Note: the PDK is modified. The flow below ran on IHP SG13G2 with a modified .lib file, in which the cells' delays, pin capacitances and power were randomly rescaled. The results are therefore not those of the original IHP SG13G2. The other PDK files (.lef, .gds, wire RC) are unchanged.

===== config.mk =====
export PLATFORM = ihp-sg13g2
export DESIGN_NAME = rr16_grant_sched
export DESIGN_NICKNAME = d
export VERILOG_FILES = /design/src/rtl/rr16_pkg.sv /design/src/rtl/rr16_pick.sv /design/src/rtl/rr16_grant_sched.sv
export SDC_FILE = /design/constraint.sdc
export NUM_CORES = 1
export LEC_CHECK = 0
export ABC_CLOCK_PERIOD_IN_PS = 8300
export BUFFER_PORTS_ARGS = -buffer_cell sg13g2_buf_2
export CORE_UTILIZATION = 60
export CTS_CLUSTER_DIAMETER = 150
export DETAILED_ROUTE_END_ITERATION = 10
export LIB_FILES = /design/modified/sg13g2_stdcell_typ_1p20V_25C.lib
export PLACE_DENSITY = 0.91
export SLEW_MARGIN = 5
export SYNTH_ARGS = -nofsm -noshare
export SYNTH_HDL_FRONTEND = slang
export SYNTH_SLANG_ARGS = --single-unit

===== constraint.sdc =====
create_clock -name clk -period 8.3 [get_ports clk]
set_input_delay 1.245 -clock clk [delete_from_list [all_inputs] [get_ports clk]]
set_output_delay 1.245 -clock clk [all_outputs]
set_load 0.02 [all_outputs]

===== src/rtl/rr16_pkg.sv =====
// Shared types and sizes for the 16-way round-robin selector scheduler.
package rr16_pkg;
  localparam int N_REQ = 16;
  localparam int IDX_W = 4;
  localparam int CNT_W = 8;

  typedef enum logic [1:0] {IDLE, GRANT, GAP} state_t;
endpackage


===== src/rtl/rr16_pick.sv =====
// Combinational round-robin pick: first set request at or above ptr, wrapping 15 -> 0.
module rr16_pick
  import rr16_pkg::*;
(
  input  logic [N_REQ-1:0] req,
  input  logic [IDX_W-1:0] ptr,
  output logic [IDX_W-1:0] idx,
  output logic             valid
);
  logic [2*N_REQ-1:0] dbl;
  logic [N_REQ-1:0]   rot;
  logic [IDX_W-1:0]   enc;

  // Rotate so ptr lands on bit 0, then the lowest set bit is the winner.
  assign dbl = {req, req};
  assign rot = dbl[ptr +: N_REQ];

  always_comb begin
    enc = '0;
    for (int i = N_REQ - 1; i >= 0; i--) begin
      if (rot[i]) enc = IDX_W'(i);
    end
  end

  assign idx   = enc + ptr;
  assign valid = |req;
endmodule


===== src/rtl/rr16_grant_sched.sv =====
// Round-robin grant scheduler driving the 4-to-16 selector address/disable lines.
// Optional one-cycle dead gap between owners when RR16_GAP_EN is defined.
module rr16_grant_sched
  import rr16_pkg::*;
#(
  parameter int HOLD_MAX = 4
) (
  input  logic             clk,
  input  logic             rst,
  input  logic             en,
  input  logic [N_REQ-1:0] req,
  output logic [N_REQ-1:0] grant,
  output logic [IDX_W-1:0] addr,
  output logic             dis,
  output logic             busy
);
  localparam logic [CNT_W-1:0] HOLD = CNT_W'(HOLD_MAX);

  state_t             state_q, state_d;
  logic [IDX_W-1:0]   owner_q, owner_d;
  logic [IDX_W-1:0]   ptr_q, ptr_d;
  logic [CNT_W-1:0]   cnt_q, cnt_d;
  logic [N_REQ-1:0]   grant_q, grant_d;
  logic [IDX_W-1:0]   pick_ptr, pick_idx;
  logic               pick_vld;
  logic [N_REQ-1:0]   others;
  logic               rel;

  // In GRANT the pick is only consumed on release, where ptr becomes owner+1.
  assign pick_ptr = (state_q == GRANT) ? owner_q + IDX_W'(1) : ptr_q;

  rr16_pick u_pick (
    .req   (req),
    .ptr   (pick_ptr),
    .idx   (pick_idx),
    .valid (pick_vld)
  );

  assign others = req & ~(N_REQ'(1) << owner_q);
  assign rel    = !req[owner_q] || ((cnt_q >= HOLD) && (|others));

  always_comb begin
    state_d = state_q;
    owner_d = owner_q;
    ptr_d   = ptr_q;
    cnt_d   = cnt_q;
    case (state_q)
      GRANT: begin
        if (!en) begin
          state_d = IDLE;
          cnt_d   = '0;
        end else if (rel) begin
          ptr_d = owner_q + IDX_W'(1);
`ifdef RR16_GAP_EN
          state_d = GAP;
          cnt_d   = '0;
`else
          if (pick_vld) begin
            owner_d = pick_idx;
            cnt_d   = CNT_W'(1);
          end else begin
            state_d = IDLE;
            cnt_d   = '0;
          end
`endif
        end else if (cnt_q != '1) begin
          cnt_d = cnt_q + CNT_W'(1);
        end
      end
      default: begin
        if (en && pick_vld) begin
          state_d = GRANT;
          owner_d = pick_idx;
          cnt_d   = CNT_W'(1);
        end else begin
          state_d = IDLE;
        end
      end
    endcase
    grant_d = (state_d == GRANT) ? (N_REQ'(1) << owner_d) : '0;
  end

  always_ff @(posedge clk) begin
    if (!rst) begin
      state_q <= IDLE;
      owner_q <= '0;
      ptr_q   <= '0;
      cnt_q   <= '0;
      grant_q <= '0;
    end else begin
      state_q <= state_d;
      owner_q <= owner_d;
      ptr_q   <= ptr_d;
      cnt_q   <= cnt_d;
      grant_q <= grant_d;
    end
  end

  assign grant = grant_q;
  assign addr  = owner_q;
  assign busy  = (state_q == GRANT);
  assign dis   = ~busy;
endmodule


===== ihp-sg13g2_excerpts/config.mk =====
# From ihp-sg13g2/config.mk (excerpt)
# The design's config.mk overrides what is set with ?=.
export DONT_USE_CELLS += \
sg13g2_lgcp_1 \
sg13g2_sighold \
sg13g2_slgcp_1 \
sg13g2_dfrbp_2
export CORE_MARGIN ?= 17.5
export PLACE_DENSITY ?= 0.65
export MIN_ROUTING_LAYER    ?= Metal2
export MAX_ROUTING_LAYER    ?= Metal5

===== ihp-sg13g2_excerpts/tech.lef =====
# From ihp-sg13g2/lef/sg13g2_tech.lef (excerpt)
LAYER Metal2
  TYPE ROUTING ;
  DIRECTION VERTICAL ;
  PITCH 0.48 ;
  WIDTH 0.20 ;
END Metal2
LAYER Metal3
  TYPE ROUTING ;
  DIRECTION HORIZONTAL ;
  PITCH 0.42 ;
  WIDTH 0.20 ;
END Metal3
LAYER Metal4
  TYPE ROUTING ;
  DIRECTION VERTICAL ;
  PITCH 0.48 ;
  WIDTH 0.20 ;
END Metal4
LAYER Metal5
  TYPE ROUTING ;
  DIRECTION HORIZONTAL ;
  PITCH 0.42 ;
  WIDTH 0.20 ;
END Metal5
# From ihp-sg13g2/lef/sg13g2_stdcell.lef (excerpt)
SITE CoreSite
  CLASS CORE ;
  SIZE 0.48 BY 3.78 ;
END CoreSite

===== ihp-sg13g2_excerpts/setRC.tcl =====
# From ihp-sg13g2/setRC.tcl (excerpt)
# kohm/um and pF/um, for estimates until the routed wires are extracted.
set_layer_rc -layer Metal2 -resistance 2.53519E-03 -capacitance 1.69121E-04
set_layer_rc -layer Metal3 -resistance 1.54329E-03 -capacitance 1.82832E-04
set_layer_rc -layer Metal4 -resistance 6.31424E-04 -capacitance 1.66454E-04
set_layer_rc -layer Metal5 -resistance 6.84051E-04 -capacitance 8.57431E-05
set_wire_rc -signal -resistance 2.07259E-03 -capacitance 1.73072E-04
set_wire_rc -clock -resistance 2.48603E-03 -capacitance 1.44812E-04

===== ihp-sg13g2_excerpts/modified/cells.lib =====
/* modified .lib: these are not the original PDK's values */
/* Excerpt of the modified library that the flow read. It holds, for a selection of cell families,
   the type with the most total area after synthesis (run 1). Some cells of the worst setup path
   after synthesis (run 1) are included. Some of that path's arcs have their delay table, with only
   the index points near the path's slews and loads. Where several tables fit an arc's edges, the
   slowest sets its delay; tables that set no delay on this path are left out. The other tables are
   samples, cut to their first index points. Everything else is left out. */
/* /design/modified/sg13g2_stdcell_typ_1p20V_25C.lib (modified) */
library (sg13g2_stdcell_typ_1p20V_25C) {
  delay_model : table_lookup;
  capacitive_load_unit (1,pf);
  leakage_power_unit : "1pW";
  time_unit : "1ns";
  voltage_unit : "1V";
  nom_voltage : 1.2;
  power_lut_template (POWER_7x7ds1) {
    variable_1 : input_transition_time;
    variable_2 : total_output_net_capacitance;
  }
  lu_table_template (TIMING_DELAY_7x7ds1) {
    variable_1 : input_net_transition;
    variable_2 : total_output_net_capacitance;
  }
  power_lut_template (passive_POWER_7x1ds1) {
    variable_1 : input_transition_time;
  }
  cell (sg13g2_a21oi_1) {
    area : 9.072;
    cell_leakage_power : 99.595;
    pin (Y) {
      direction : "output";
      function : "!((A1*A2)+B1)";
      max_capacitance : 0.3;
      timing () {
        related_pin : "B1";
        timing_sense : negative_unate;
        timing_type : combinational;
        when : "(A1 * !A2)";
        cell_fall (TIMING_DELAY_7x7ds1) {
          index_1 ("0.0966, 0.174, 0.3294, 0.6408");
          index_2 ("0.001, 0.0234, 0.039");
          values ( \
            "0.0440485, 0.120523, 0.158282", \
            "0.0556424, 0.155019, 0.199287", \
            "0.0705636, 0.206756, 0.263456", \
            "0.0902977, 0.282609, 0.35997" \
          );
        }
      }
    }
    pin (A1) {
      direction : "input";
      capacitance : 0.00331531;
    }
    pin (A2) {
      direction : "input";
      capacitance : 0.00335444;
    }
    pin (B1) {
      direction : "input";
      capacitance : 0.00316612;
    }
  }
  cell (sg13g2_and2_1) {
    area : 9.072;
    cell_leakage_power : 89.4465;
    pin (X) {
      direction : "output";
      function : "(A*B)";
      max_capacitance : 0.3;
    }
    pin (A) {
      direction : "input";
      capacitance : 0.00226288;
    }
    pin (B) {
      direction : "input";
      capacitance : 0.00225715;
    }
  }
  cell (sg13g2_and4_1) {
    area : 14.5152;
    pin (X) {
      direction : "output";
      function : "(A*B*C*D)";
      max_capacitance : 0.3;
      timing () {
        related_pin : "C";
        timing_sense : positive_unate;
        timing_type : combinational;
        cell_rise (TIMING_DELAY_7x7ds1) {
          index_1 ("0.0966, 0.174");
          index_2 ("0.001, 0.0234");
          values ( \
            "0.162345, 0.245014", \
            "0.183705, 0.267511" \
          );
        }
      }
    }
    pin (A) {
      direction : "input";
      capacitance : 0.0021091;
    }
    pin (B) {
      direction : "input";
      capacitance : 0.00222125;
    }
    pin (C) {
      direction : "input";
      capacitance : 0.00221716;
    }
    pin (D) {
      direction : "input";
      capacitance : 0.00222424;
    }
  }
  cell (sg13g2_buf_1) {
    area : 7.2576;
    pin (X) {
      direction : "output";
      function : "A";
      max_capacitance : 0.3;
      timing () {
        related_pin : "A";
        timing_sense : positive_unate;
        timing_type : combinational;
        cell_rise (TIMING_DELAY_7x7ds1) {
          index_1 ("0.0186, 0.0966, 0.174");
          index_2 ("0.001, 0.0234");
          values ( \
            "0.0874736, 0.202954", \
            "0.146035, 0.262641", \
            "0.182667, 0.300571" \
          );
        }
      }
    }
    pin (A) {
      direction : "input";
      capacitance : 0.00248973;
    }
  }
  cell (sg13g2_buf_8) {
    area : 23.5872;
    cell_leakage_power : 380.98;
    pin (X) {
      direction : "output";
      function : "A";
      max_capacitance : 2.4;
    }
    pin (A) {
      direction : "input";
      capacitance : 0.00942236;
    }
  }
  cell (sg13g2_dfrbpq_1) {
    area : 48.9888;
    cell_leakage_power : 387.992;
    pin (Q) {
      direction : "output";
      function : "IQ";
      max_capacitance : 0.3;
      timing () {
        related_pin : "CLK";
        timing_sense : non_unate;
        timing_type : rising_edge;
        cell_rise (TIMING_DELAY_7x7ds1) {
          index_1 ("0.0186, 0.0966");
          index_2 ("0.001, 0.0234");
          values ( \
            "0.162564, 0.230418", \
            "0.201638, 0.27009" \
          );
        }
      }
    }
    pin (CLK) {
      direction : "input";
      capacitance : 0.00254811;
      internal_power () {
        rise_power (passive_POWER_7x1ds1) {
          index_1 ("0.0186, 0.0966, 0.174");
          values ( \
            "0.00762229, 0.00735574, 0.00737396" \
          );
        }
      }
    }
    pin (D) {
      direction : "input";
      capacitance : 0.00130605;
    }
    pin (RESET_B) {
      direction : "input";
      capacitance : 0.00467973;
    }
    ff (IQ,IQN) {
      clear : "RESET_B'";
      clocked_on : "CLK";
      next_state : "D";
    }
  }
  cell (sg13g2_inv_1) {
    area : 5.4432;
    cell_leakage_power : 39.062;
    pin (Y) {
      direction : "output";
      function : "!(A)";
      max_capacitance : 0.3;
      timing () {
        related_pin : "A";
        timing_sense : negative_unate;
        timing_type : combinational;
        cell_fall (TIMING_DELAY_7x7ds1) {
          index_1 ("0.174, 0.3294, 0.6408");
          index_2 ("0.001, 0.0234");
          values ( \
            "0.0801468, 0.241513", \
            "0.101709, 0.322516", \
            "0.13128, 0.442166" \
          );
        }
      }
    }
    pin (A) {
      direction : "input";
      capacitance : 0.00278143;
    }
  }
  cell (sg13g2_mux4_1) {
    area : 38.1024;
    cell_leakage_power : 385.929;
    pin (X) {
      direction : "output";
      function : "(A0*(!S0*!S1))+(A1*(S0*!S1))+(A2*(!S0*S1))+(A3*(S0*S1))";
      max_capacitance : 0.3;
      timing () {
        related_pin : "A0";
        timing_sense : positive_unate;
        timing_type : combinational;
        cell_fall (TIMING_DELAY_7x7ds1) {
          index_1 ("0.0186, 0.0966");
          index_2 ("0.001, 0.0234, 0.039");
          values ( \
            "0.180921, 0.270291, 0.315134", \
            "0.216958, 0.306764, 0.351122" \
          );
        }
      }
      internal_power () {
        related_pin : "S1";
        rise_power (POWER_7x7ds1) {
          index_1 ("0.0186, 0.0966");
          index_2 ("0.001, 0.0234, 0.039");
          values ( \
            "0.00832885, 0.00866395, 0.00871513", \
            "0.00865745, 0.00906334, 0.00909" \
          );
        }
      }
    }
    pin (A0) {
      direction : "input";
      capacitance : 0.00261546;
    }
    pin (A1) {
      direction : "input";
      capacitance : 0.00259416;
    }
    pin (A2) {
      direction : "input";
      capacitance : 0.00261419;
    }
    pin (A3) {
      direction : "input";
      capacitance : 0.00267224;
    }
    pin (S0) {
      direction : "input";
      capacitance : 0.00775385;
    }
    pin (S1) {
      direction : "input";
      capacitance : 0.00471697;
    }
  }
  cell (sg13g2_nand2_1) {
    area : 7.2576;
    cell_leakage_power : 37.373;
    pin (Y) {
      direction : "output";
      function : "!(A*B)";
      max_capacitance : 0.3;
    }
    pin (A) {
      direction : "input";
      capacitance : 0.00242418;
    }
    pin (B) {
      direction : "input";
      capacitance : 0.00250162;
    }
  }
  cell (sg13g2_nand2_2) {
    area : 10.8864;
    pin (Y) {
      direction : "output";
      function : "!(A*B)";
      max_capacitance : 0.6;
      timing () {
        related_pin : "B";
        timing_sense : negative_unate;
        timing_type : combinational;
        cell_fall (TIMING_DELAY_7x7ds1) {
          index_1 ("0.174, 0.3294");
          index_2 ("0.001, 0.0468");
          values ( \
            "0.0820425, 0.233975", \
            "0.101428, 0.294061" \
          );
        }
      }
    }
    pin (A) {
      direction : "input";
      capacitance : 0.00469696;
    }
    pin (B) {
      direction : "input";
      capacitance : 0.00479903;
    }
  }
  cell (sg13g2_nor3_1) {
    area : 9.072;
    cell_leakage_power : 68.4606;
    pin (Y) {
      direction : "output";
      function : "!(A+B+C)";
      max_capacitance : 0.3;
      timing () {
        related_pin : "B";
        timing_sense : negative_unate;
        timing_type : combinational;
        cell_rise (TIMING_DELAY_7x7ds1) {
          index_1 ("0.0966, 0.174");
          index_2 ("0.001, 0.0234");
          values ( \
            "0.114815, 0.355684", \
            "0.133783, 0.386908" \
          );
        }
      }
    }
    pin (A) {
      direction : "input";
      capacitance : 0.00346263;
    }
    pin (B) {
      direction : "input";
      capacitance : 0.0034756;
    }
    pin (C) {
      direction : "input";
      capacitance : 0.00333357;
    }
  }
  cell (sg13g2_o21ai_1) {
    area : 9.072;
    cell_leakage_power : 115.242;
    pin (Y) {
      direction : "output";
      function : "!((A1+A2)*B1)";
      max_capacitance : 0.3;
      timing () {
        related_pin : "A1";
        timing_sense : negative_unate;
        timing_type : combinational;
        cell_rise (TIMING_DELAY_7x7ds1) {
          index_1 ("0.0186, 0.0966, 0.174");
          index_2 ("0.001, 0.0234");
          values ( \
            "0.108952, 0.364512", \
            "0.155418, 0.417332", \
            "0.185631, 0.462537" \
          );
        }
      }
      internal_power () {
        related_pin : "B1";
        rise_power (POWER_7x7ds1) {
          index_1 ("0.0186, 0.0966");
          index_2 ("0.001, 0.0234, 0.039");
          values ( \
            "0.00112199, 0.00146223, 0.00145718", \
            "0.00102038, 0.00130586, 0.00133168" \
          );
        }
      }
    }
    pin (A1) {
      direction : "input";
      capacitance : 0.00370871;
    }
    pin (A2) {
      direction : "input";
      capacitance : 0.00367466;
    }
    pin (B1) {
      direction : "input";
      capacitance : 0.00353059;
    }
  }
  cell (sg13g2_or3_1) {
    area : 12.7008;
    cell_leakage_power : 73.1538;
    pin (X) {
      direction : "output";
      function : "(A+B+C)";
      max_capacitance : 0.3;
      timing () {
        related_pin : "A";
        timing_sense : positive_unate;
        timing_type : combinational;
        cell_rise (TIMING_DELAY_7x7ds1) {
          index_1 ("0.0186, 0.0966");
          index_2 ("0.001, 0.0234");
          values ( \
            "0.0716576, 0.146739", \
            "0.117041, 0.192559" \
          );
        }
      }
    }
    pin (A) {
      direction : "input";
      capacitance : 0.0022051;
    }
    pin (B) {
      direction : "input";
      capacitance : 0.00214849;
    }
    pin (C) {
      direction : "input";
      capacitance : 0.00204262;
    }
  }
  cell (sg13g2_tiehi) {
    area : 7.2576;
    cell_leakage_power : 43.5496;
    pin (L_HI) {
      direction : "output";
      function : "1";
    }
  }
  cell (sg13g2_xnor2_1) {
    area : 14.5152;
    cell_leakage_power : 87.6452;
    pin (Y) {
      direction : "output";
      function : "!(A^B)";
      max_capacitance : 0.3;
      timing () {
        related_pin : "A";
        timing_sense : non_unate;
        timing_type : combinational;
        cell_rise (TIMING_DELAY_7x7ds1) {
          index_1 ("0.0186, 0.0966");
          index_2 ("0.001, 0.0234");
          values ( \
            "0.0783304, 0.268438", \
            "0.11799, 0.31476" \
          );
        }
      }
    }
    pin (A) {
      direction : "input";
      capacitance : 0.00607153;
    }
    pin (B) {
      direction : "input";
      capacitance : 0.00549537;
    }
  }
}

# results with the modified .lib
* Word level (Yosys, flattened, before mapping)
Index checks and enable logic that the tools add are counted.
** Storage, ports and cells
- Flip-flop bits (word level) :: 34
- Logic and storage cells :: 65
** Operators by class
- Muxes and demuxes :: 35
- Reduce and logical (&&, ||, !) cells :: 10
- Order comparisons :: 2
- Add/sub/neg operators :: 3
- Bitwise gates (word level) :: 3
- Eq/ne operators :: 4
- Shift-type cells :: 3
** Operators with widths (number)
- $mux 4 :: 22
- $mux 8 :: 5
- $reduce_or 16->1 :: 2
- $shiftx 32x5->16 :: 1
- $shl 1x4->16 const A :: 2
- $and 16x16->16 :: 1
- $not 16->16 :: 1
- $add 8x1->8 const B :: 1
- $ge 8x3->1 const B :: 1
- $mux 2 :: 4
- $ne 8x8->1 const B :: 1
- $lt 4x5->1 const B :: 1
- $add 4x1->4 const B :: 1
- $add 4x4->4 :: 1
- $bmux 1 s4 :: 1
- $eq 2x1->1 const B :: 2
- $ne 4x2->1 const B :: 1
- $reduce_and 2->1 :: 2
- $mux 1 :: 3
- $reduce_and 3->1 :: 1
- $logic_and 1x1->1 :: 2
- $reduce_bool 2->1 :: 1
- $logic_not 1->1 :: 1
- $logic_or 1x1->1 :: 1
- $not 1->1 :: 1

* Logic depth before layout (Yosys ltp)
Gate-level depths: netlist (run 1).
- Word-level depth :: 25
- Mapped depth :: 19
- Depth with buffers taken out :: 13

* By module
Synthesis (run 1) repeated with hierarchy kept, for this count alone.
** Second synthesis, totals
- Cell total of the unflattened synthesis :: 405
- Area total of the unflattened synthesis :: 6404.5 um2
** Modules (own cells, without submodules)
- rr16_grant_sched :: area an instance 4011.5 um2, cells each 266, times used 1, seq. area each 1616.6 um2
- rr16_pick :: area an instance 2393.0 um2, cells each 139, times used 1, seq. area each 0.0 um2

* Worst setup path before layout (run 1)
Ideal clock, no wire load.
- Path kind :: input to register
- Start :: input req[14]
- End :: register grant_q[14] (netlist: grant[14])
- Stages on the path :: 15
- Arrival :: 3739 ps
- Path slack :: 4418 ps
- Required time :: 8156 ps
- Path buffers :: 2
- Library setup time :: 144 ps
- Path through :: buf_1 -> inv_1 -> nor3_1 -> a21oi_1 -> mux2_1 -> mux4_1 -> a221oi_1 -> nor3_1 -> o21ai_1 -> nand2_2 -> o21ai_1 -> and4_1 -> buf_4 -> o21ai_1 -> nor3_1
** On the way
- Longest elaborated chain between the ends :: 23
- Elaborated cells on any way between the ends :: 40
- Those cells by class :: add/sub: 1; eq/ne: 1; shift: 2; mux: 28; bitwise: 1; reduce/logical: 7
** RTL lines
- from (decl) :: line rr16_grant_sched.sv:11 : input logic [N_REQ-1:0] req,
- $shiftx 32x5->16 :: line rr16_pick.sv:16 : assign rot = dbl[ptr +: N_REQ];
- $mux 4 (16 in series) :: line rr16_pick.sv:21 : if (rot[i]) enc = IDX_W'(i);
- $add 4x4->4 :: line rr16_pick.sv:25 : assign idx = enc + ptr;
- $mux 4 :: line rr16_grant_sched.sv:58 : if (pick_vld) begin
- $mux 4 :: line rr16_grant_sched.sv:52 : end else if (rel) begin
- $mux 4 :: line rr16_grant_sched.sv:49 : if (!en) begin
- $mux 4 :: line rr16_grant_sched.sv:47 : case (state_q)
- $shl 1x4->16 :: line rr16_grant_sched.sv:80 : grant_d = (state_d == GRANT) ? (N_REQ'(1) << owner_d) : '0;
- to (signal assigned) :: line rr16_grant_sched.sv:95 : grant_q <= grant_d;
- to (decl) :: line rr16_grant_sched.sv:23 : logic [N_REQ-1:0] grant_q, grant_d;
Several ways; a longest one is shown, not always the timed one. The select of a mux whose other input is x is not followed.
A chain may end at the register's enable or synchronous reset.

* Worst setup path after layout (run 1)
- Start :: register owner_q[2] (netlist: addr[2])
- End :: register grant_q[14] (netlist: grant[14])
** On the way
- Longest elaborated chain between the ends :: 25
- Elaborated cells on any way between the ends :: 40
- Those cells by class :: add/sub: 2; eq/ne: 1; shift: 3; mux: 27; bitwise: 2; reduce/logical: 5
** RTL lines
- from (decl) :: line rr16_grant_sched.sv:20 : logic [IDX_W-1:0] owner_q, owner_d;
- from (signal assigned) :: line rr16_grant_sched.sv:92 : owner_q <= owner_d;
- $add 4x1->4 :: line rr16_grant_sched.sv:30 : assign pick_ptr = (state_q == GRANT) ? owner_q + IDX_W'(1) : ptr_q;
- $mux 4 :: line rr16_grant_sched.sv:30
- $shiftx 32x5->16 :: line rr16_pick.sv:16
- $mux 4 (16 in series) :: line rr16_pick.sv:21
- $add 4x4->4 :: line rr16_pick.sv:25
- $mux 4 :: line rr16_grant_sched.sv:58
- $mux 4 :: line rr16_grant_sched.sv:52
- $mux 4 :: line rr16_grant_sched.sv:49
- $mux 4 :: line rr16_grant_sched.sv:47
- $shl 1x4->16 :: line rr16_grant_sched.sv:80
Several ways; a longest one is shown, not always the timed one. The select of a mux whose other input is x is not followed.

* Use of the excerpt's cells after synthesis (run 1)
** Cells by type
- mux4_1 :: number 45, area of all instances 1714.6 um2
- dfrbpq_1 :: number 33, area of all instances 1616.6 um2
- o21ai_1 :: number 49, area of all instances 444.5 um2
- nand2_1 :: number 50, area of all instances 362.9 um2
- a21oi_1 :: number 35, area of all instances 317.5 um2
- and2_1 :: number 33, area of all instances 299.4 um2
- nor3_1 :: number 30, area of all instances 272.2 um2
- buf_8 :: number 10, area of all instances 235.9 um2
- buf_1 :: number 26, area of all instances 188.7 um2
- or3_1 :: number 11, area of all instances 139.7 um2
- inv_1 :: number 18, area of all instances 98.0 um2
- xnor2_1 :: number 5, area of all instances 72.6 um2
- and4_1 :: number 3, area of all instances 43.5 um2
- nand2_2 :: number 4, area of all instances 43.5 um2
- tiehi :: number 1, area of all instances 7.3 um2
- types not in the excerpt (21) :: number 215, area of all instances 2414.4 um2
- total :: number 568, area of all instances 8271.3 um2

* Worst setup path after synthesis (run 1), arc by arc
Ideal clock, no wire load.
** Start of the path
- Path kind :: input to register
- Input arrival :: 1.2450 ns
** Arcs
- buf_1 :: timing arc A -> X, edge in and out rise -> rise, slew at the input 0.0000 ns, fanout 8, load capacitance 0.0230 pF, arc delay 0.1864 ns, output arrival 1.4314 ns
- inv_1 :: timing arc A -> Y, edge in and out rise -> fall, slew at the input 0.1791 ns, fanout 3, load capacitance 0.0093 pF, arc delay 0.1411 ns, output arrival 1.5725 ns
- nor3_1 :: timing arc A -> Y, edge in and out fall -> rise, slew at the input 0.1011 ns, fanout 4, load capacitance 0.0118 pF, arc delay 0.2388 ns, output arrival 1.8112 ns
- a21oi_1 :: timing arc B1 -> Y, edge in and out rise -> fall, slew at the input 0.2225 ns, fanout 3, load capacitance 0.0075 pF, arc delay 0.0927 ns, output arrival 1.9039 ns
- mux2_1 :: timing arc A0 -> X, edge in and out fall -> fall, slew at the input 0.0970 ns, fanout 1, load capacitance 0.0026 pF, arc delay 0.1517 ns, output arrival 2.0556 ns
- mux4_1 :: timing arc A0 -> X, edge in and out fall -> fall, slew at the input 0.0405 ns, fanout 1, load capacitance 0.0032 pF, arc delay 0.2000 ns, output arrival 2.2556 ns
- a221oi_1 :: timing arc B2 -> Y, edge in and out fall -> rise, slew at the input 0.0454 ns, fanout 2, load capacitance 0.0056 pF, arc delay 0.1588 ns, output arrival 2.4144 ns
- nor3_1 :: timing arc B -> Y, edge in and out rise -> fall, slew at the input 0.1417 ns, fanout 2, load capacitance 0.0072 pF, arc delay 0.1032 ns, output arrival 2.5176 ns
- o21ai_1 :: timing arc A1 -> Y, edge in and out fall -> rise, slew at the input 0.0682 ns, fanout 2, load capacitance 0.0076 pF, arc delay 0.2155 ns, output arrival 2.7331 ns
- nand2_2 :: timing arc B -> Y, edge in and out rise -> fall, slew at the input 0.1998 ns, fanout 5, load capacitance 0.0176 pF, arc delay 0.1428 ns, output arrival 2.8758 ns
- o21ai_1 :: timing arc A1 -> Y, edge in and out fall -> rise, slew at the input 0.1306 ns, fanout 1, load capacitance 0.0023 pF, arc delay 0.1837 ns, output arrival 3.0596 ns
- and4_1 :: timing arc C -> X, edge in and out rise -> rise, slew at the input 0.1139 ns, fanout 1, load capacitance 0.0042 pF, arc delay 0.1791 ns, output arrival 3.2387 ns
- buf_4 :: timing arc A -> X, edge in and out rise -> rise, slew at the input 0.0442 ns, fanout 4, load capacitance 0.0174 pF, arc delay 0.1724 ns, output arrival 3.4111 ns
- o21ai_1 :: timing arc A1 -> Y, edge in and out rise -> fall, slew at the input 0.0627 ns, fanout 4, load capacitance 0.0135 pF, arc delay 0.1908 ns, output arrival 3.6019 ns
- nor3_1 :: timing arc B -> Y, edge in and out fall -> rise, slew at the input 0.1721 ns, fanout 1, load capacitance 0.0013 pF, arc delay 0.1367 ns, output arrival 3.7386 ns
** At the end point
- Arrival :: 3.7386 ns
- Required time :: 8.1562 ns
- Path slack :: 4.4177 ns

# results with the modified .lib
==> results of run 1 <==
[final timing paths]
path,startpoint,endpoint,cells past startpoint
max,addr[2],grant[14],17
min,ptr_q[2],ptr_q[2],2
max reg2reg,addr[2],grant[14],17
min reg2reg,ptr_q[2],ptr_q[2],2
[where the power goes]
group / internal, mW / total (mW) / switching [mW]
logic: 0.119 / 0.260 / 0.140
registers: 0.154 / 0.158 / 0.00393
clock network: 0.0496 / 0.0887 / 0.0389
[sequential cells by signal, indices dropped and copies added, names as in the netlist]
name	count
addr	4
ptr_q	4
grant	16
cnt_q	8
state_q	1
[worst max-delay path, delay by kind of cell (launching register included)]
| family | cells | cell delay [ns] |
|---|---|---|
| AOI/OAI and AO/OA | 3 | 0.86 |
| and+or+nand+nor | 6 | 1.06 |
| xor gates and xnor gates | 2 | 0.34 |
| DFF | 1 | 0.26 |
| muxes | 2 | 0.50 |
| buffers and inverters | 4 | 1.80 |
[metrics by stage]
| stage | util [%] | area [um2] |
|---|---|---|
| finish | 65.0 | 8630 |
| global route | 65.0 | 8630 |
| CTS | 65.0 | 8630 |
| detailed placement | 63.7 | 8460 |
| global placement | 63.7 | 8460 |
| floorplan | - | 8500 |
[metal layers]
| layer | GRT usage (%) | vias up | share of wire (%) |
|---|---|---|---|
| Metal1 | - | 2258 | - |
| Metal4 | 0.687 | 11 | 11 |
| Metal5 | 0 | - | 0.45 |
| Metal3 | 15.8 | 386 | 42 |
| Metal2 | 28.2 | 2207 | 47 |
[cells by family (layout without fill, tap and decap cells)]
| logic type | Yosys count | in the layout | share of synthesized area (%) |
|---|---|---|---|
| DFF | 33 | 33 | 19.5 |
| muxes | 63 | 63 | 24.7 |
| and+or+nand+nor | 260 | 260 | 28.8 |
| AOI/OAI and AO/OA | 125 | 125 | 15.4 |
| buffers and inverters | 80 | 123 | 10.4 |
| other | 1 | 33 | 0.0877 |
| xor gates and xnor gates | 6 | 6 | 1.05 |
[area by class of cell]
class | count | area (um2) | share of cell area [%]
clock inverters | 7 | 38.1 | 0.442
tie cells | 33 | 240 | 2.78
inverters | 18 | 98.0 | 1.14
clock buffers | 9 | 131 | 1.51
flip-flops and latches | 33 | 1620 | 18.7
repair buffers | 89 | 719 | 8.33
multi-input cells | 454 | 5790 | 67.1
[Yosys cell counts, types with 4 or more instances]
cell type,instances,area (um2)
nand2_2,4,43.5
nor4_1,12,131
or3_1,11,140
xnor2_1,5,72.6
nand2_1,50,363
a22oi_1,15,163
and3_1,10,127
nand4_1,9,98.0
nor2b_1,10,90.7
nand3_1,20,181
mux4_1,45,1710
or2_1,10,90.7
a221oi_1,9,131
and2_1,33,299
buf_8,10,236
a21oi_1,35,318
buf_4,12,174
o21ai_1,49,445
buf_2,13,118
nor2_1,33,240
nor3_1,30,272
a21o_1,16,203
dfrbpq_1,33,1620
inv_1,18,98.0
buf_1,26,189
mux2_1,18,327
nand2b_1,15,136
==> flow_summary.toml, run 1 <==
[floorplanning]
initial_core_util_pct = 62.3
taps = 0
fp.dieH_um = 152
io_pins = 41
die_area_um2 = 23200
core_um2 = 13300
rows = 30
die_x_um = 152

[clock_tree]
cts.sinks = 33
clockBufferDepth = 2
htreeDepth = 3
cts_root_buf = "buf_4"
holdBufCountCts = 0
clkTransAtPathRegs_ns = 0.08
cts_resized = 0
post_cts.repair.setup_buffers = 0
cts_tree = "done"
cts_buffers = 9
clk_latency_ns = 0.43

[power_and_ir_drop]
p_leak_nw = 251
peakVddDrop_mv = 0.768
design_power_total_mw = 0.506
power.density_nw_per_um2 = 58.6

[worst_hold_path]
hold_class = "flop to flop"

[detailed_routing]
routedWlPerCell_um = 29.3
wl_metal4_um = 2020
vias_per_cell = 7.56
drc = 0
wl_metal3_um = 7950
drt_iter0_drc = 465
vias = 4862
wirelength_um = 18800
drtPass1Iterations = 5
wl_metal2_um = 8780
postRouteAntennaNets = 0

[sta]
hold_viol = 0
worst-slew-pin-transition_ns = 0.579
max_clock_freq_mhz = 201
slew_violations = 0
skew_ns = 0.00824
relSlewSlack_pct = 76.9
rsz0062_at_grt = "false"
layout_setup_ws_ns = 3.32
fanout_violations = 0
setup_tns_ns = 0
final.period_utilization_pct = 60.0
hold_ws_ns = 0.426
setup_violations = 0
min_period_ns = 4.98

[final_layout]
fillCellCount = 660
drive_gt1_share_pct = 9.49
nets = 657
area_growth_pct = 4.32
insertedDiodeCount = 0
layout_commonest_cell = "nand2_1"
mostFrequentLayoutCells = "50 x nand2_1, 49 x o21ai_1, 49 x buf_1"
fin_cells = 643

[setup_path]
worst_path_max_delay_cell = "buf_1"
slowest_delay_ns = 0.51
crit_required_ns = 8.58
crit_chain = "buf_1 > nand2b_1 > mux2_1 > and2_1 > buf_1 > buf_1 > buf_1 > mux4_1 > nor3_1 > o21ai_1 > o21ai_1 > and2_1 > xnor2_1 > xnor2_1 > o21ai_1 > nand2b_1 > nor3_1"
cp-end-kind = "flop"
cp-start-kind = "flop"
cpMostUsedCell = "buf_1"
critPathArrivalTime_ns = 5.26
r2r_slack_ns = 3.32
path_class = "flop to flop"
crit_path_max_fanout = 8

[grt]
grt_max_degree = 9
grtUsageTotal_pct = 10.7
grt_pass1_wl_um = 29800
grt_overflow = 0
antenna_found_initial = 0
grt_pass1_vias = 4573

[place]
dpl.cell_count = 627
dp_slack_ns = 3.52
place_congestion = 0.571
dp_hpwl_um = 15000
io_buffers = 40

[yosys]
ys_ff_latch = 33
synth_cell_types = 36
ys_warn_count = 1
netlist_instances = 568
seq_area_frac_synth_pct = 19.5
netlist_area_um2 = 8270
synth.avg_cell_area_um2 = 14.6
synth_flop_cell = "dfrbpq_1"

[flow_run]
drv_cap = 0

[status]
status = "finished clean"
Note: power is estimated with default switching activity, not from simulation.
==> run 2: changes to the inputs <==
ABC_AREA = 1   (was unset)
ABC_CLOCK_PERIOD_IN_PS = 4600   (was 8300)
PLACE_DENSITY = 0.92   (was 0.91)
clock period = 4.6 ns   (was 8.3 ns; I/O delays follow)
# results with the modified .lib
==> flow_summary.toml, run 2 <==
[power_and_ir_drop]
peakVddDrop_mv = 1.02
p_leak_nw = 169
power.density_nw_per_um2 = 108

[clock_tree]
clkTransAtPathRegs_ns = 0.07
cts_resized = 0
post_cts.repair.setup_buffers = 0
cts.sinks = 33
clockBufferDepth = 2
holdBufCountCts = 0
cts_buffers = 9
htreeDepth = 3
cts_tree = "done"
cts_root_buf = "buf_4"
clk_latency_ns = 0.43

[final_layout]
fin_cells = 603
nets = 617
fillCellCount = 545
layout_commonest_cell = "nand2_1"
mostFrequentLayoutCells = "109 x nand2_1, 61 x nand3_1, 53 x inv_1"
final_area_um2 = 6600
largest_reg_flops = 16
area_growth_pct = 6.19
insertedDiodeCount = 0
drive_gt1_share_pct = 23.1

[sta]
relSlewSlack_pct = 76.2
worst-slew-pin-transition_ns = 0.597
fanout_violations = 0
setup_violations = 0
setup_tns_ns = 0
final.period_utilization_pct = 88.3
skew_ns = 0.0107
hold_viol = 0
min_period_ns = 4.06
slew_violations = 0
rsz0062_at_grt = "false"
max_clock_freq_mhz = 246
hold_ws_ns = 0.337

[place]
dp_hpwl_um = 10200
placed_area_um2 = 6430
io_buffers = 40
place_congestion = 0.556
dpl.cell_count = 587

[yosys]
ys_ff_latch = 33
synth_top_cell_area_share_pct = 26.0
synthTopCellsByArea = "dfrbpq_1 26%, nand2_1 13%, nand2_2 9.1%"
ys_warn_count = 1
synth.cells.most_frequent = "109 x nand2_1, 61 x nand3_1, 52 x nand2_2"
netlist_instances = 514
synth_most_common_cell = "nand2_1"
seq_area_frac_synth_pct = 26.0
synth_flop_cell = "dfrbpq_1"
netlist_area_um2 = 6210
yosys.area.top_type = "dfrbpq_1"
synth_cell_types = 34
synth.avg_cell_area_um2 = 12.1

[detailed_routing]
postRouteAntennaNets = 0
routedWlPerCell_um = 20.1
vias = 3585
drtPass1Iterations = 4
vias_per_cell = 5.95
drc = 0
wl_metal4_um = 948
wl_metal2_um = 5680
wirelength_um = 12100
wl_metal3_um = 5490
drt_iter0_drc = 299

[floorplanning]
io_pins = 41
initial_core_util_pct = 62.4
taps = 0
rows = 26
fp.dieH_um = 137
core_um2 = 9950
die_area_um2 = 18700
die_x_um = 137

[status]
status = "finished clean"

[setup_path]
path_depth = 28
cpMostUsedCell = "nand2_2"
r2r_slack_ns = 0.54
slowest_delay_ns = 0.51
cp_num_buf_inv = 4
worst_path_max_delay_cell = "nand3_1"
r2r_start = "addr[0]"
rr_endpoint = "grant[7]"
cp-end-kind = "flop"
path_class = "flop to flop"
critPathArrivalTime_ns = 4.34
rr_worst_depth = 28
cp-start-kind = "flop"
crit_path_max_fanout = 8
cp_top_family = "simple AND/OR/NAND/NOR gates"
crit_required_ns = 4.88

[worst_hold_path]
hp-start = "cnt_q[7]"
hold_depth = 2
hold_class = "flop to flop"
hold_path_end = "cnt_q[7]"

[flow_run]
drv_cap = 0

[grt]
antenna_found_initial = 0
grt_overflow = 0
grt_pass1_vias = 3380
grt_max_degree = 9
grt_pass1_wl_um = 19500
grtUsageTotal_pct = 9.13
==> run 2: changes by cell type after synthesis, moves of 11 or more <==
| cell | delta |
|---|---|
| and2_1 | -21 |
| nor3_1 | -24 |
| a21o_1 | -14 |
| buf_2 | -12 |
| or3_1 | -11 |
| buf_1 | -23 |
| nand2_1 | +59 |
| nand3_1 | +41 |
| o21ai_1 | -39 |
| nand2_2 | +48 |
| inv_1 | +28 |
| mux4_1 | -45 |
| nor2b_2 | +12 |
| mux2_1 | -15 |
==> run 2: worst max-delay path by stage <==
stage / from / to / slack, ns
finish: addr[0] / grant[7] / 0.54
global route: addr[0] / grant[3] / 0.14
CTS: addr[0] / grant[7] / 0.62
detailed placement: addr[0] / grant[7] / 0.67
global placement: addr[0] / grant[0] / 0.87
floorplan: addr[0] / grant[1] / 1.65
==> run 2: kinds of logic (layout without fill, tap and decap cells) <==
logic type,count (synthesis),in the layout,share of synthesized area [%]
AND/OR/NAND/NOR,325,325,46.2
buffers and inverters,78,135,14.6
multiplexers,3,3,0.876
XOR/XNOR,2,2,0.467
other,1,33,0.117
flip-flops,33,33,26.0
AO/OA/AOI/OAI,72,72,11.8
==> run 2: tightest hold or removal path, stage by stage, from the launching register on <==
cell,delay (ns)
dfrbpq_1,0.21
a21oi_1,0.05
nor3_1,0.05
==> run 2: routing by layer <==
metal / track usage (%) / share of wire [%] / up-vias
Metal5: 0 / 0.16 / -
Metal4: 0.837 / 7.8 / 2
Metal3: 14.6 / 45 / 184
Metal2: 22.1 / 47 / 1580
Metal1: - / - / 1819
==> run 2: final cells by class <==
| cell class | instances | area, um2 | area share [%] |
|---|---|---|---|
| Multi-Input combinational cell | 402 | 3680 | 55.8 |
| Tie cell | 33 | 240 | 3.63 |
| Clock inverter | 7 | 38.1 | 0.577 |
| Clock buffer | 9 | 131 | 1.98 |
| Timing Repair Buffer | 65 | 546 | 8.28 |
| Sequential cell | 33 | 1620 | 24.5 |
| Inverter | 54 | 345 | 5.22 |
==> run 2: per-stage QoR <==
| step | utilization (%) | power (mW) | setup WS (ns) |
|---|---|---|---|
| floorplan | - | 0.529 | 1.65 |
| global placement | 64.6 | 0.545 | 0.868 |
| detailed placement | 64.6 | 0.554 | 0.673 |
| CTS | 66.3 | 0.713 | 0.617 |
| global route | 66.3 | 0.763 | 0.140 |
| finish | 66.3 | 0.713 | 0.540 |
==> run 2: power breakdown <==
| group | switching (mW) | internal (mW) | total, mW |
|---|---|---|---|
| combinational | 0.169 | 0.104 | 0.273 |
| sequential | 0.00644 | 0.275 | 0.282 |
| clock | 0.0689 | 0.0894 | 0.158 |
==> run 3: changes to the inputs <==
BUFFER_PORTS_ARGS = unset   (was -buffer_cell sg13g2_buf_2)
DONT_BUFFER_PORTS = 1   (was unset)
PLACE_DENSITY = 0.88   (was 0.92)
SETUP_SLACK_MARGIN = 0.05   (was unset)
# results with the modified .lib
==> flow_summary.toml, run 3 (synthesis gave the netlist of run 2 again) <==
[sta]
min_period_ns = 4.06
setup_violations = 0
worst-slew-pin-transition_ns = 0.624
hold_ws_ns = 0.337
setup_tns_ns = 0
fanout_violations = 0
slew_violations = 0
hold_viol = 0
relSlewSlack_pct = 75.1
max_clock_freq_mhz = 246
layout_setup_ws_ns = 0.541
final.period_utilization_pct = 88.2
rsz0062_at_grt = "false"
skew_ns = 0.0110

[final_layout]
drive_gt1_share_pct = 17.5
layout_commonest_cell = "nand2_1"
nets = 573
register_area_um2 = 1620
area_growth_pct = -0.146
largest_reg_flops = 16
mostFrequentLayoutCells = "109 x nand2_1, 61 x nand3_1, 53 x inv_1"
multi_input_area_um2 = 3680
insertedDiodeCount = 0
fillCellCount = 570
final_util_pct = 62.3

[floorplanning]
die_x_um = 137
io_pins = 41
die_area_um2 = 18700
rows = 26
fp.dieH_um = 137
core_um2 = 9950
initial_core_util_pct = 62.4
taps = 0

[setup_path]
slowest_delay_ns = 0.53
crit_path_max_fanout = 8
rr_endpoint = "grant[3]"
critPathArrivalTime_ns = 4.34
cpMostUsedCell = "nand2_2"
worst_path_max_delay_cell = "nand3_1"
cp_top_family = "simple AND/OR/NAND/NOR gates"
r2r_start = "addr[0]"
crit_required_ns = 4.88
path_class = "flop to flop"
cp-end-kind = "flop"
cp-start-kind = "flop"
rr_worst_depth = 32
cp_num_buf_inv = 2
r2r_slack_ns = 0.54

[detailed_routing]
postRouteAntennaNets = 0
vias_per_cell = 5.97
wl_metal4_um = 732
drt_iter0_drc = 223
drc = 0
drtPass1Iterations = 4
wl_metal2_um = 5700
wl_metal3_um = 5090
wirelength_um = 11500
routedWlPerCell_um = 20.7
vias = 3340

[flow_run]
drv_cap = 0

[grt]
grt_max_degree = 9
grt_overflow = 0
grt_pass1_vias = 3212
antenna_found_initial = 0
grt_pass1_wl_um = 18400
grtUsageTotal_pct = 8.64

[clock_tree]
holdBufCountCts = 0
cts_resized = 0
htreeDepth = 3
post_cts.repair.setup_buffers = 0
clk_latency_ns = 0.44
cts_root_buf = "buf_4"
clockBufferDepth = 2
cts_buffers = 9
cts.sinks = 33
cts_tree = "done"
clkTransAtPathRegs_ns = 0.08

[power_and_ir_drop]
clock_power_share_pct = 23.2
power.density_nw_per_um2 = 112
peakVddDrop_mv = 1.24
switching_share_pct = 34.1
seq_power_share_pct = 41.4
p_leak_nw = 183
combPwrFrac_pct = 35.4
internal_power_mw = 0.458
p_switching_mw = 0.237

[place]
place_congestion = 0.573
io_buffers = 0
dp_slack_ns = 0.622
dp_hpwl_um = 9620

[worst_hold_path]
hp-start = "ptr_q[3]"
hold_path_end = "ptr_q[3]"
hold_class = "flop to flop"
hold_depth = 2

[status]
status = "finished clean"
## run 3: cell count changes in the layout (fill, tap and decap cells not counted), sizes merged
cell	previous run	this run
buf	74	30
## run 3: worst max path at each step
stage,start,to,slack [ns],cells past startpoint
after CTS,addr[0],grant[6],0.57,32
after floorplan,addr[0],grant[1],1.65,27
after global routing,addr[0],grant[6],0.12,32
final,addr[0],grant[3],0.54,32
after detailed placement,addr[0],grant[6],0.62,32
after global placement,state_q[0],grant[2],0.84,32
## run 3: metrics by stage
step / cells / instance area [um2] / power (mW)
6_report: 559 / 6210 / 0.695
2_1_floorplan: 546 / 6450 / 0.529
5_1_grt: 559 / 6210 / 0.742
3_5_place_dp: 543 / 6040 / 0.536
4_1_cts: 559 / 6210 / 0.697
3_3_place_gp: 543 / 6040 / 0.527
## run 3: per-layer routing
metal	vias up	part of all wire, %	GRT usage [%]
Metal1	1727	-	-
Metal2	1479	49	21.5
Metal3	132	44	13.8
Metal4	2	6.3	0.228
Metal5	-	0.20	0
## run 3: area by class of cell
| cell class | count | area share, % |
|---|---|---|
| clock inverters | 7 | 0.614 |
| flip-flops and latches | 33 | 26.1 |
| inverters | 54 | 5.56 |
| clock buffers | 9 | 2.11 |
| multi-input cells | 402 | 59.4 |
| tie cells | 33 | 3.86 |
| repair buffers | 21 | 2.46 |
## run 3: worst min-delay path, cell delays in order, from the launching register on
cell      delay (ns)
dfrbpq_1        0.20
inv_1           0.05
a21oi_1         0.06
## run 3: power groups by stage
stage                     registers, mW  logic, mW  clock network (mW)
after floorplan                   0.289      0.239                   0
after global placement            0.294      0.234                   0
after detailed placement          0.294      0.242                   0
after CTS                         0.288      0.243               0.166
after global routing              0.288      0.275               0.178
final                             0.288      0.246               0.162
